The PDK used here is IHP SG13G2 with a modified .lib file: the timing, capacitance and power values were changed, while the .lef, .gds and wire RC files are unchanged. All results below are for the modified .lib, and differ from what the original PDK gives.

==> src/rtl/pic_pkg.sv <==
// Shared definitions for the 8259 interrupt-acknowledge logic: sequencer states,
// default handshake timing and the vector width.
package pic_pkg;

    localparam int VEC_W         = 8;
    localparam int DEF_PULSE_W   = 2;
    localparam int DEF_GAP_W     = 2;
    localparam int DEF_RECOVER_W = 3;

    typedef enum logic [2:0] {
        IDLE    = 3'd0,
        PULSE1  = 3'd1,
        GAP     = 3'd2,
        PULSE2  = 3'd3,
        HOLD    = 3'd4,
        RECOVER = 3'd5
    } state_e;

    function automatic int max3(input int a, input int b, input int c);
        int m;
        m = (a > b) ? a : b;
        return (m > c) ? m : c;
    endfunction

endpackage

==> src/rtl/sync_2ff.sv <==
// 1-bit two-flop synchronizer with asynchronous active-low reset.
module sync_2ff (
    input  logic clk,
    input  logic rst_n,
    input  logic d_i,
    output logic q_o
);

    logic [1:0] sync_q;

    // NOTE: non-blocking assignment lets each stage sample the other's pre-edge value;
    // with blocking assignment the two stages would collapse into a single flop.
    always_ff @(posedge clk or negedge rst_n) begin
        if (!rst_n) begin
            sync_q <= 2'b00;
        end else begin
            sync_q <= {sync_q[0], d_i};
        end
    end

    assign q_o = sync_q[1];

endmodule

==> src/rtl/inta_sequencer.sv <==
// CPU-side initiator of the 8259 two-pulse INTA handshake; captures the vector
// driven during pulse 2 and offers it to the core on a valid/ack handshake.
module inta_sequencer
    import pic_pkg::*;
#(
    parameter int PULSE_W   = DEF_PULSE_W,
    parameter int GAP_W     = DEF_GAP_W,
    parameter int RECOVER_W = DEF_RECOVER_W
) (
    input  logic             clk,
    input  logic             reset_n,
    input  logic             INT,
    input  logic             int_enable,
    input  logic [VEC_W-1:0] DataBusIn,
    output logic             INTA_n,
    output logic             lock,
    output logic [VEC_W-1:0] vector,
    output logic             vector_valid,
    input  logic             vector_ack,
    output logic             busy
);

    localparam int CNT_W = $clog2(max3(PULSE_W, GAP_W, RECOVER_W)) + 1;
    localparam logic [CNT_W-1:0] PULSE_LOAD   = CNT_W'(PULSE_W - 1);
    localparam logic [CNT_W-1:0] GAP_LOAD     = CNT_W'(GAP_W - 1);
    localparam logic [CNT_W-1:0] RECOVER_LOAD = CNT_W'(RECOVER_W - 1);

    logic             rst_n;
    logic             int_s;
    state_e           state_q, state_d;
    logic [CNT_W-1:0] cnt_q, cnt_d;
    logic             inta_n_q, inta_n_d;
    logic             lock_q, lock_d;
    logic             valid_q, valid_d;
    logic [VEC_W-1:0] vector_q, vector_d;

    // Reset asserts asynchronously but releases on a clock edge.
    sync_2ff u_rst_sync (
        .clk   (clk),
        .rst_n (reset_n),
        .d_i   (1'b1),
        .q_o   (rst_n)
    );

    sync_2ff u_int_sync (
        .clk   (clk),
        .rst_n (rst_n),
        .d_i   (INT),
        .q_o   (int_s)
    );

    // NOTE: every variable gets a default before the case so no path leaves it
    // unassigned, which would otherwise infer a latch.
    always_comb begin
        state_d = state_q;
        cnt_d   = cnt_q;
        unique case (state_q)
            IDLE: begin
                if (int_s && int_enable) begin
                    state_d = PULSE1;
                    cnt_d   = PULSE_LOAD;
                end
            end
            PULSE1: begin
                if (cnt_q == '0) begin
                    state_d = GAP;
                    cnt_d   = GAP_LOAD;
                end else begin
                    cnt_d = cnt_q - CNT_W'(1);
                end
            end
            GAP: begin
                if (cnt_q == '0) begin
                    state_d = PULSE2;
                    cnt_d   = PULSE_LOAD;
                end else begin
                    cnt_d = cnt_q - CNT_W'(1);
                end
            end
            PULSE2: begin
                if (cnt_q == '0) begin
                    state_d = HOLD;
                end else begin
                    cnt_d = cnt_q - CNT_W'(1);
                end
            end
            HOLD: begin
                if (vector_ack) begin
                    state_d = RECOVER;
                    cnt_d   = RECOVER_LOAD;
                end
            end
            RECOVER: begin
                if (cnt_q == '0) begin
                    state_d = IDLE;
                end else begin
                    cnt_d = cnt_q - CNT_W'(1);
                end
            end
            default: begin
                state_d = IDLE;
                cnt_d   = '0;
            end
        endcase
    end

    // Outputs are decoded from the next state so they leave a flop glitch-free.
    always_comb begin
        inta_n_d = !((state_d == PULSE1) || (state_d == PULSE2));
        lock_d   = (state_d == PULSE1) || (state_d == GAP) || (state_d == PULSE2);
        valid_d  = (state_d == HOLD);
        vector_d = ((state_q == PULSE2) && (state_d == HOLD)) ? DataBusIn : vector_q;
    end

    // NOTE: vector_q is reset although it is datapath, so the core never sees a
    // stale interrupt type left over from before a reset.
    always_ff @(posedge clk or negedge rst_n) begin
        if (!rst_n) begin
            state_q  <= IDLE;
            cnt_q    <= '0;
            inta_n_q <= 1'b1;
            lock_q   <= 1'b0;
            valid_q  <= 1'b0;
            vector_q <= '0;
        end else begin
            state_q  <= state_d;
            cnt_q    <= cnt_d;
            inta_n_q <= inta_n_d;
            lock_q   <= lock_d;
            valid_q  <= valid_d;
            vector_q <= vector_d;
        end
    end

    assign INTA_n       = inta_n_q;
    assign lock         = lock_q;
    assign vector       = vector_q;
    assign vector_valid = valid_q;
    assign busy         = (state_q != IDLE);

endmodule

==> config.mk <==
export PLATFORM = ihp-sg13g2
export DESIGN_NAME = inta_sequencer
export DESIGN_NICKNAME = d
export VERILOG_FILES = /design/src/rtl/pic_pkg.sv /design/src/rtl/sync_2ff.sv /design/src/rtl/inta_sequencer.sv
export SDC_FILE = /design/constraint.sdc
export NUM_CORES = 1
export LEC_CHECK = 0
export BUFFER_PORTS_ARGS = -buffer_cell sg13g2_buf_2
export CAP_MARGIN = 15
export CORE_AREA = 20 20 83 86
export CTS_BUF_LIST = sg13g2_buf_16
export CTS_CLUSTER_DIAMETER = 30
export DETAILED_ROUTE_END_ITERATION = 10
export DIE_AREA = 0 0 103 106
export LIB_FILES = /design/modified/sg13g2_stdcell_typ_1p20V_25C.lib
export PLACE_DENSITY = 0.75
export SETUP_SLACK_MARGIN = 0.02
export SYNTH_ARGS = -nofsm -noshare
export SYNTH_HDL_FRONTEND = slang
export SYNTH_HIERARCHICAL = 1
export SYNTH_SLANG_ARGS = --single-unit
==> constraint.sdc <==
create_clock -name clk -period 0.8 [get_ports clk]
set_clock_uncertainty 0.05 [all_clocks]
set_input_delay 0.12 -clock clk [delete_from_list [all_inputs] [get_ports clk]]
set_output_delay 0.12 -clock clk [all_outputs]
set_load 0.005 [all_outputs]
==> ihp-sg13g2_excerpts/config.mk <==
# Some lines of ihp-sg13g2/config.mk
# The design's config.mk overrides what is set with ?=.
export DONT_USE_CELLS += \
sg13g2_lgcp_1 \
sg13g2_sighold \
sg13g2_slgcp_1 \
sg13g2_dfrbp_2
export CORE_MARGIN ?= 17.5
export PLACE_DENSITY ?= 0.65
export MIN_ROUTING_LAYER    ?= Metal2
export MAX_ROUTING_LAYER    ?= Metal5
==> ihp-sg13g2_excerpts/tech.lef <==
# Some lines of ihp-sg13g2/lef/sg13g2_tech.lef
LAYER Metal2
  TYPE ROUTING ;
  DIRECTION VERTICAL ;
  PITCH 0.48 ;
  WIDTH 0.20 ;
END Metal2
LAYER Metal3
  TYPE ROUTING ;
  DIRECTION HORIZONTAL ;
  PITCH 0.42 ;
  WIDTH 0.20 ;
END Metal3
LAYER Metal4
  TYPE ROUTING ;
  DIRECTION VERTICAL ;
  PITCH 0.48 ;
  WIDTH 0.20 ;
END Metal4
LAYER Metal5
  TYPE ROUTING ;
  DIRECTION HORIZONTAL ;
  PITCH 0.42 ;
  WIDTH 0.20 ;
END Metal5
# Some lines of ihp-sg13g2/lef/sg13g2_stdcell.lef
SITE CoreSite
  CLASS CORE ;
  SIZE 0.48 BY 3.78 ;
END CoreSite
==> ihp-sg13g2_excerpts/setRC.tcl <==
# Some lines of ihp-sg13g2/setRC.tcl
# kohm/um and pF/um, for estimates until the routed wires are extracted.
set_layer_rc -layer Metal2 -resistance 2.53519E-03 -capacitance 1.69121E-04
set_layer_rc -layer Metal3 -resistance 1.54329E-03 -capacitance 1.82832E-04
set_layer_rc -layer Metal4 -resistance 6.31424E-04 -capacitance 1.66454E-04
set_layer_rc -layer Metal5 -resistance 6.84051E-04 -capacitance 8.57431E-05
set_wire_rc -signal -resistance 2.07259E-03 -capacitance 1.73072E-04
set_wire_rc -clock -resistance 2.48603E-03 -capacitance 1.44812E-04
==> ihp-sg13g2_excerpts/modified/cells.lib <==
/* modified .lib (not the original values) */
/* An excerpt, not the whole library; the values are the modified ones that the flow read. Cells:
   for some kinds of gate, the type with the most total area after synthesis. Some cells of the
   worst setup path after synthesis are included. Some of that path's arcs have their delay table,
   with only the index points near the path's slews and loads. Where several tables fit an arc's
   edges, the slowest sets its delay; tables that set no delay on this path are left out. Further
   tables are examples, with their first few index points only. Everything else is left out. */
/* /design/modified/sg13g2_stdcell_typ_1p20V_25C.lib (modified) */
library (sg13g2_stdcell_typ_1p20V_25C) {
  delay_model : table_lookup;
  capacitive_load_unit (1,pf);
  leakage_power_unit : "1pW";
  time_unit : "1ns";
  voltage_unit : "1V";
  input_threshold_pct_fall : 50;
  input_threshold_pct_rise : 50;
  nom_voltage : 1.2;
  output_threshold_pct_fall : 50;
  output_threshold_pct_rise : 50;
  slew_lower_threshold_pct_fall : 20;
  slew_lower_threshold_pct_rise : 20;
  slew_upper_threshold_pct_fall : 80;
  slew_upper_threshold_pct_rise : 80;
  power_lut_template (POWER_7x7ds1) {
    variable_1 : input_transition_time;
    variable_2 : total_output_net_capacitance;
  }
  lu_table_template (TIMING_DELAY_7x7ds1) {
    variable_1 : input_net_transition;
    variable_2 : total_output_net_capacitance;
  }
  power_lut_template (passive_POWER_7x1ds1) {
    variable_1 : input_transition_time;
  }
  cell (sg13g2_a21oi_1) {
    area : 9.072;
    cell_leakage_power : 54.949;
    pin (Y) {
      direction : "output";
      function : "!((A1*A2)+B1)";
      timing () {
        related_pin : "A1";
        timing_sense : negative_unate;
        timing_type : combinational;
        cell_rise (TIMING_DELAY_7x7ds1) {
          index_1 ("0.0186, 0.0966");
          index_2 ("0.001, 0.0234");
          values ( \
            "0.0450338, 0.171555", \
            "0.0697419, 0.202716" \
          );
        }
      }
    }
    pin (A1) {
      direction : "input";
      capacitance : 0.00256183;
    }
    pin (A2) {
      direction : "input";
      capacitance : 0.00259207;
    }
    pin (B1) {
      direction : "input";
      capacitance : 0.00244655;
    }
  }
  cell (sg13g2_and2_1) {
    area : 9.072;
    cell_leakage_power : 77.0616;
    pin (X) {
      direction : "output";
      function : "(A*B)";
      timing () {
        related_pin : "A";
        timing_sense : positive_unate;
        timing_type : combinational;
        cell_rise (TIMING_DELAY_7x7ds1) {
          index_1 ("0.0186, 0.0966");
          index_2 ("0.001, 0.0234");
          values ( \
            "0.0358006, 0.0729443", \
            "0.0531831, 0.0908523" \
          );
        }
      }
    }
    pin (A) {
      direction : "input";
      capacitance : 0.00251713;
    }
    pin (B) {
      direction : "input";
      capacitance : 0.00251076;
    }
  }
  cell (sg13g2_buf_4) {
    area : 14.5152;
    pin (X) {
      direction : "output";
      function : "A";
      timing () {
        related_pin : "A";
        timing_sense : positive_unate;
        timing_type : combinational;
        cell_fall (TIMING_DELAY_7x7ds1) {
          index_1 ("0.0186, 0.0966");
          index_2 ("0.001, 0.0936");
          values ( \
            "0.0355934, 0.0721882", \
            "0.0569117, 0.0940813" \
          );
        }
      }
    }
    pin (A) {
      direction : "input";
      capacitance : 0.00262853;
    }
  }
  cell (sg13g2_buf_8) {
    area : 23.5872;
    cell_leakage_power : 325.564;
    pin (X) {
      direction : "output";
      function : "A";
    }
    pin (A) {
      direction : "input";
      capacitance : 0.0060817;
    }
  }
  cell (sg13g2_dfrbpq_1) {
    area : 48.9888;
    cell_leakage_power : 219.522;
    pin (Q) {
      direction : "output";
      function : "IQ";
      timing () {
        related_pin : "CLK";
        timing_sense : non_unate;
        timing_type : rising_edge;
        cell_fall (TIMING_DELAY_7x7ds1) {
          index_1 ("0.0186, 0.0966");
          index_2 ("0.001, 0.0234");
          values ( \
            "0.114171, 0.154747", \
            "0.142002, 0.182671" \
          );
        }
      }
    }
    pin (CLK) {
      direction : "input";
      capacitance : 0.0026312;
      internal_power () {
        rise_power (passive_POWER_7x1ds1) {
          index_1 ("0.0186, 0.0966, 0.174");
          values ( \
            "0.0108259, 0.0104473, 0.0104732" \
          );
        }
      }
    }
    pin (D) {
      direction : "input";
      capacitance : 0.00134864;
    }
    pin (RESET_B) {
      direction : "input";
      capacitance : 0.00483233;
    }
    ff (IQ,IQN) {
      clear : "RESET_B'";
      clocked_on : "CLK";
      next_state : "D";
    }
  }
  cell (sg13g2_inv_1) {
    area : 5.4432;
    cell_leakage_power : 27.0914;
    pin (Y) {
      direction : "output";
      function : "!(A)";
      timing () {
        related_pin : "A";
        timing_sense : negative_unate;
        timing_type : combinational;
        cell_rise (TIMING_DELAY_7x7ds1) {
          index_1 ("0.0186, 0.0966, 0.174");
          index_2 ("0.001, 0.0234");
          values ( \
            "0.0148066, 0.0611258", \
            "0.02868, 0.0917129", \
            "0.0356107, 0.115942" \
          );
        }
      }
    }
    pin (A) {
      direction : "input";
      capacitance : 0.00215059;
    }
  }
  cell (sg13g2_mux2_1) {
    area : 18.144;
    cell_leakage_power : 120.706;
    pin (X) {
      direction : "output";
      function : "(!S*A0)+(S*A1)";
      timing () {
        related_pin : "S";
        timing_sense : negative_unate;
        timing_type : combinational;
        when : "(A0 * !A1)";
        cell_rise (TIMING_DELAY_7x7ds1) {
          index_1 ("0.0186, 0.0966");
          index_2 ("0.001, 0.0234, 0.039");
          values ( \
            "0.108628, 0.173716, 0.214778", \
            "0.139931, 0.205116, 0.246192" \
          );
        }
      }
      internal_power () {
        related_pin : "S";
        rise_power (POWER_7x7ds1) {
          index_1 ("0.0186, 0.0966, 0.174");
          index_2 ("0.001, 0.0234");
          values ( \
            "0.00626297, 0.00652559", \
            "0.00619995, 0.00644924", \
            "0.00617842, 0.00637886" \
          );
        }
      }
    }
    pin (A0) {
      direction : "input";
      capacitance : 0.00272494;
    }
    pin (A1) {
      direction : "input";
      capacitance : 0.00282692;
    }
    pin (S) {
      direction : "input";
      capacitance : 0.0049493;
    }
  }
  cell (sg13g2_nand2_1) {
    area : 7.2576;
    cell_leakage_power : 66.6214;
    pin (Y) {
      direction : "output";
      function : "!(A*B)";
    }
    pin (A) {
      direction : "input";
      capacitance : 0.00268391;
    }
    pin (B) {
      direction : "input";
      capacitance : 0.00276965;
    }
  }
  cell (sg13g2_nand3_1) {
    area : 9.072;
    pin (Y) {
      direction : "output";
      function : "!(A*B*C)";
      timing () {
        related_pin : "B";
        timing_sense : negative_unate;
        timing_type : combinational;
        cell_fall (TIMING_DELAY_7x7ds1) {
          index_1 ("0.0186, 0.0966");
          index_2 ("0.001, 0.0234");
          values ( \
            "0.0357209, 0.126391", \
            "0.0531316, 0.149454" \
          );
        }
      }
    }
    pin (A) {
      direction : "input";
      capacitance : 0.00267819;
    }
    pin (B) {
      direction : "input";
      capacitance : 0.00279883;
    }
    pin (C) {
      direction : "input";
      capacitance : 0.00277063;
    }
  }
  cell (sg13g2_nor2_1) {
    area : 7.2576;
    cell_leakage_power : 43.9495;
    pin (Y) {
      direction : "output";
      function : "!(A+B)";
    }
    pin (A) {
      direction : "input";
      capacitance : 0.00297987;
    }
    pin (B) {
      direction : "input";
      capacitance : 0.00286068;
    }
  }
  cell (sg13g2_nor3_2) {
    area : 16.3296;
    pin (Y) {
      direction : "output";
      function : "!(A+B+C)";
      timing () {
        related_pin : "A";
        timing_sense : negative_unate;
        timing_type : combinational;
        cell_rise (TIMING_DELAY_7x7ds1) {
          index_1 ("0.0186, 0.0966");
          index_2 ("0.001, 0.0468");
          values ( \
            "0.0349102, 0.137257", \
            "0.0474452, 0.150936" \
          );
        }
      }
    }
    pin (A) {
      direction : "input";
      capacitance : 0.0056445;
    }
    pin (B) {
      direction : "input";
      capacitance : 0.00563676;
    }
    pin (C) {
      direction : "input";
      capacitance : 0.00546041;
    }
  }
  cell (sg13g2_o21ai_1) {
    area : 9.072;
    cell_leakage_power : 98.7792;
    pin (Y) {
      direction : "output";
      function : "!((A1+A2)*B1)";
      timing () {
        related_pin : "A1";
        timing_sense : negative_unate;
        timing_type : combinational;
        cell_rise (TIMING_DELAY_7x7ds1) {
          index_1 ("0.0186, 0.0966, 0.174");
          index_2 ("0.001, 0.0234, 0.039");
          values ( \
            "0.05481, 0.183374, 0.271407", \
            "0.0781856, 0.209946, 0.298211", \
            "0.0933849, 0.232687, 0.321275" \
          );
        }
      }
      internal_power () {
        related_pin : "B1";
        rise_power (POWER_7x7ds1) {
          index_1 ("0.0186, 0.0966, 0.174");
          index_2 ("0.001, 0.0234, 0.039");
          values ( \
            "0.00107021, 0.00139475, 0.00138993", \
            "0.000973288, 0.00124559, 0.00127022", \
            "0.00106699, 0.00115418, 0.00124035" \
          );
        }
      }
    }
    pin (A1) {
      direction : "input";
      capacitance : 0.00225894;
    }
    pin (A2) {
      direction : "input";
      capacitance : 0.0022382;
    }
    pin (B1) {
      direction : "input";
      capacitance : 0.00215045;
    }
  }
  cell (sg13g2_tiehi) {
    area : 7.2576;
    cell_leakage_power : 42.3883;
    pin (L_HI) {
      direction : "output";
      function : "1";
    }
  }
  cell (sg13g2_xnor2_1) {
    area : 14.5152;
    cell_leakage_power : 79.8545;
    pin (Y) {
      direction : "output";
      function : "!(A^B)";
      timing () {
        related_pin : "A";
        timing_sense : non_unate;
        timing_type : combinational;
        cell_rise (TIMING_DELAY_7x7ds1) {
          index_1 ("0.0186, 0.0966");
          index_2 ("0.001, 0.0234, 0.039");
          values ( \
            "0.0271981, 0.0932075, 0.138174", \
            "0.0409689, 0.109291, 0.15444" \
          );
        }
      }
    }
    pin (A) {
      direction : "input";
      capacitance : 0.00489096;
    }
    pin (B) {
      direction : "input";
      capacitance : 0.00442683;
    }
  }
}
Results with the modified .lib:
# --- Cells and area after synthesis, for the excerpt's cell types ---
synth_cell_usage:
  columns: ["cell_type", "n", "total_area_um2"]
  rows:
  - ["dfrbpq_1", 21, 1028.8]
  - ["mux2_1", 8, 145.2]
  - ["o21ai_1", 9, 81.6]
  - ["a21oi_1", 6, 54.4]
  - ["nand2_1", 7, 50.8]
  - ["nor2_1", 6, 43.5]
  - ["and2_1", 3, 27.2]
  - ["buf_8", 1, 23.6]
  - ["inv_1", 3, 16.3]
  - ["nor3_2", 1, 16.3]
  - ["buf_4", 1, 14.5]
  - ["xnor2_1", 1, 14.5]
  - ["nand3_1", 1, 9.1]
  - ["tiehi", 1, 7.3]
  - ["other types (8)", 13, 136.0]
  - ["all cells", 82, 1669.2]

# --- Worst setup path after synthesis, arc by arc ---
# OpenSTA, ideal clock, no wires.
synth_launch:
  path_kind: "flip-flop to flip-flop"
  launch_clock_arrival_ns: 0.0000
synth_arcs:
  columns: ["cell_type", "arc", "edges", "in_slew_ns", "fanout", "load_cap_pF", "arc_delay_ns"]
  rows:
  - ["dfrbpq_1", "CLK->Q", "rise->fall", 0.0000, 5, 0.0159, 0.1346]
  - ["nor3_2", "A->Y", "fall->rise", 0.0424, 6, 0.0153, 0.0707]
  - ["nand3_1", "B->Y", "rise->fall", 0.0657, 2, 0.0052, 0.0640]
  - ["buf_4", "A->X", "fall->fall", 0.0482, 10, 0.0445, 0.0610]
  - ["mux2_1", "S->X", "fall->rise", 0.0278, 1, 0.0013, 0.1133]
synth_capture:
  arrival_ns: 0.4436
  t_required_ns: 0.6633
  setup_slack_ns: 0.2197

Results with the modified .lib:
==> flow_summary_export.csv <==
group,metric,value,unit
placement,worst_slack_after_detailed_placement,0.1102,ns
placement,half_perimeter_wire_length_after_placement,2.225,mm
routing,drt_drc_violations_left,0,
layout,num-fill-cells,194,
clock_network,clkLatencyLatePin,0.07,ns
routing,wl_metal2,1.701,mm
clock_network,numCtsBuffers,5,
layout,fraction_of_layout_cells_with_a_size_suffix_above_1,25.42,%
logic_synthesis,synth.yosys.warnings,5,
global_route,grt_start_max_net_pins,9,
sta,setup_tns,0,ns
logic_synthesis,syn_avg_cell_area,20.36,sq um
layout,final_area,2134,sq um
logic_synthesis,synth_mux_area_share,8.696,%
logic_synthesis,synth_top_area_share,61.63,%
logic_synthesis,post_synth_most_frequent_cells,"21 x sg13g2_dfrbpq_1, 9 x sg13g2_o21ai_1, 8 x sg13g2_mux2_1, 7 x sg13g2_nand2_1",
placement,gp_routability_congestion,0.5217,
global_route,grt_first_pass_wirelength,4.435,mm
logic_synthesis,synth.largest_area_cell,"sg13g2_dfrbpq_1",
routing,route.vias.total,665,
worst_setup_path,critical_path.endpoint_type,"flop",
min_path,worstHoldPathType,"input pin to flop",
layout,area.sequential,1029,sq um
die,die_height,106,microns
logic_synthesis,synthesis.nets,95,
power_and_ir_drop,peak_ir_drop_on_the_vdd_network,20980,uV
layout,area.growth.synth_to_final,27.83,%
clock_network,ctsHoldBuffers,0,
sta,rsz0062_at_grt,"no",
worst_setup_path,crit_path_start_kind,"flop",
worst_setup_path,worst_setup_endpoint,"cnt_q[0]",
die,taps,0,
global_route,number_of_global_route_vias_before_repair,675,
clock_network,tritoncts_clock_tree,"built",
logic_synthesis,synth.most_common_cell,"sg13g2_dfrbpq_1",
routing,wirelength,2.810,mm
logic_synthesis,netlist_area,1669,sq um
worst_setup_path,timing.critical_path.fanout_max,8,
routing,dr_wl_metal3,1.059,mm
flow_run,timing.max_cap.violations,0,
clock_network,cts_max_level,2,
logic_synthesis,compound_gate_portion_of_the_synthesized_area,11.30,%
sta,final-hold-violation-count,0,
global_route,antenna_found_initial,0,
sta,report.final.slew_viol_count,0,
worst_setup_path,regToRegStartpoint,"state_q[1]",
clock_network,cts.repair_timing.setup_buffer_count,0,
routing,metal4_wl,49,microns
layout,final_nets,130,
routing,drt_iter0_markers,68,
worst_setup_path,r2r_setup_slack,0.10,ns
worst_setup_path,required,0.73,ns
routing,remaining_number_of_nets_flagged_by_the_antenna_check_after_routing,0,
sta,max-slew-margin-rel,92.91,%
routing,route.detailed.wl_per_inst,23.81,microns
worst_setup_path,critical_path.reg2reg.endpoint,"cnt_q[0]",
layout,antenna-diode-count,0,
power_and_ir_drop,static-leakage-power,79.87,nW
die,floorplan.rows,16,
worst_setup_path,timing.critical_path.from,"state_q[1]",
global_route,grtUsageTotal,3.892,%
power_and_ir_drop,power.total,4.222,mW
clock_network,tritoncts_num_sinks,21,
logic_synthesis,seq_area_frac_synth,61.63,%
die,core_region_area,3774,sq um
routing,via_per_inst,5.636,
logic_synthesis,synth_simple_gate_area_share,12.83,%
worst_setup_path,cp.arrival,0.62,ns
sta,achievable-frequency,1.438,GHz
sta,layout_worst_path_cycle_share,86.95,%
clock_network,clk_root_buffer_cell,"sg13g2_buf_16",
logic_synthesis,cell_count_after_synthesis,82,
die,floorplan.die_area,10920,sq um
layout,multi_input_area,562.5,sq um
status,status,"complete, no violations",
worst_setup_path,timing.setup.critical_path_class,"flop to flop",
logic_synthesis,post_synth_main_area_contributors,"sg13g2_dfrbpq_1 62%, sg13g2_mux2_1 8.7%, sg13g2_o21ai_1 4.9%",
placement,dpl-instance-area,1891,sq um
sta,whs,0.05685,ns
global_route,gr-total-overflow,0,
placement,io_buf_count,24,
sta,fanout_violations,0,
sta,worstMarginPinSlew,0.1778,ns
logic_synthesis,yosys.cell_types.count,22,
routing,drt_pre_antenna_iters,4,
power_and_ir_drop,pwr_density_cell,1979,nW/um^2
logic_synthesis,synth-main-ff-cell,"sg13g2_dfrbpq_1",
clock_network,clk_transition_reported_paths,0.01,ns
sta,setup_viol_count_final,0,
logic_synthesis,synthXorXnorAreaFrac,0.8696,%
layout,final_core_utilization,56.54,%
layout,finish.cell_count_without_fillers,118,
clock_network,cts_buffer_depth,2,
die,initial_utilization,44.23,%
logic_synthesis,synth_seq_cells,21,
logic_synthesis,dominant_combinational_cell_family_by_area_after_synthesis,"simple AND/OR/NAND/NOR gates",
sta,fin_ws,0.1044,ns
die,boundaryPins,25,
worst_setup_path,worstRegToRegCells,6,
sta,period_minus_slack,0.6956,ns
clock_network,post_cts.resized_instances,0,
placement,placed_cells_incl_taps,110,
die,floorplan.die.width,103,microns
==> worst max-delay path, stage by stage (launching register included) <==
cell	delay, ns
sg13g2_dfrbpq_1	0.12
sg13g2_buf_1	0.07
sg13g2_nor2_1	0.11
sg13g2_o21ai_1	0.12
sg13g2_nand4_1	0.06
sg13g2_nand2_1	0.03
sg13g2_o21ai_1	0.03
==> worst min path at each step <==
stage,endpoint,slack [ns],from,cells past startpoint
2_1_floorplan,u_int_sync/sync_q[1],0.08,u_int_sync/sync_q[0],0
3_3_place_gp,u_int_sync/sync_q[1],0.09,u_int_sync/sync_q[0],0
3_5_place_dp,u_int_sync/sync_q[1],0.09,u_int_sync/sync_q[0],0
4_1_cts,u_int_sync/sync_q[0],0.05,INT,1
5_1_grt,u_int_sync/sync_q[0],0.05,INT,1
6_report,u_int_sync/sync_q[0],0.06,INT,1
==> registers in the layout, summed over array words and instances, names as in the netlist <==
| name | cells |
|---|---|
| vector | 8 |
| cnt_q | 3 |
| state_q | 3 |
| u_int_sync/sync_q | 2 |
| u_rst_sync/sync_q | 2 |
| INTA_n | 1 |
| lock | 1 |
| vector_valid | 1 |
==> final cells by class <==
class	count	area share [%]
flip-flops and latches	21	48.21
multi-input cells	53	26.36
repair buffers	32	12.93
clock buffers	5	10.63
clock inverters	3	0.7653
inverters	3	0.7653
tie cells	1	0.3401
==> per-layer routing <==
layer	GRT usage, %	vias to the layer above	part of all wire, %
Metal2	11.22	292	61
Metal1	-	366	-
Metal5	0	-	0
Metal4	0	0	1.7
Metal3	5.267	7	38
==> cells in the final DEF (no fill, tap or decap), types with 5 or more instances in the layout <==
cell,Yosys,final
sg13g2_mux2_1,8,8
sg13g2_buf_1,1,8
sg13g2_o21ai_1,9,9
sg13g2_a21oi_1,6,6
sg13g2_nor2_1,6,6
sg13g2_nand2_1,7,7
sg13g2_inv_1,3,6
sg13g2_dfrbpq_1,21,21
sg13g2_buf_16,0,5
sg13g2_buf_2,1,24
==> logic make-up after synthesis <==
group / count (synthesis)
simple gates: 25
flops: 21
compound gates: 19
mux: 8
buf+inv: 7
xor+xnor: 1
other cells: 1
==> where the power goes <==
group	switching [mW]	internal (mW)
Sequential	0.135	1.93
Clock	0.277	0.953
Combinational	0.476	0.453
(Power assumes the default switching activity.)
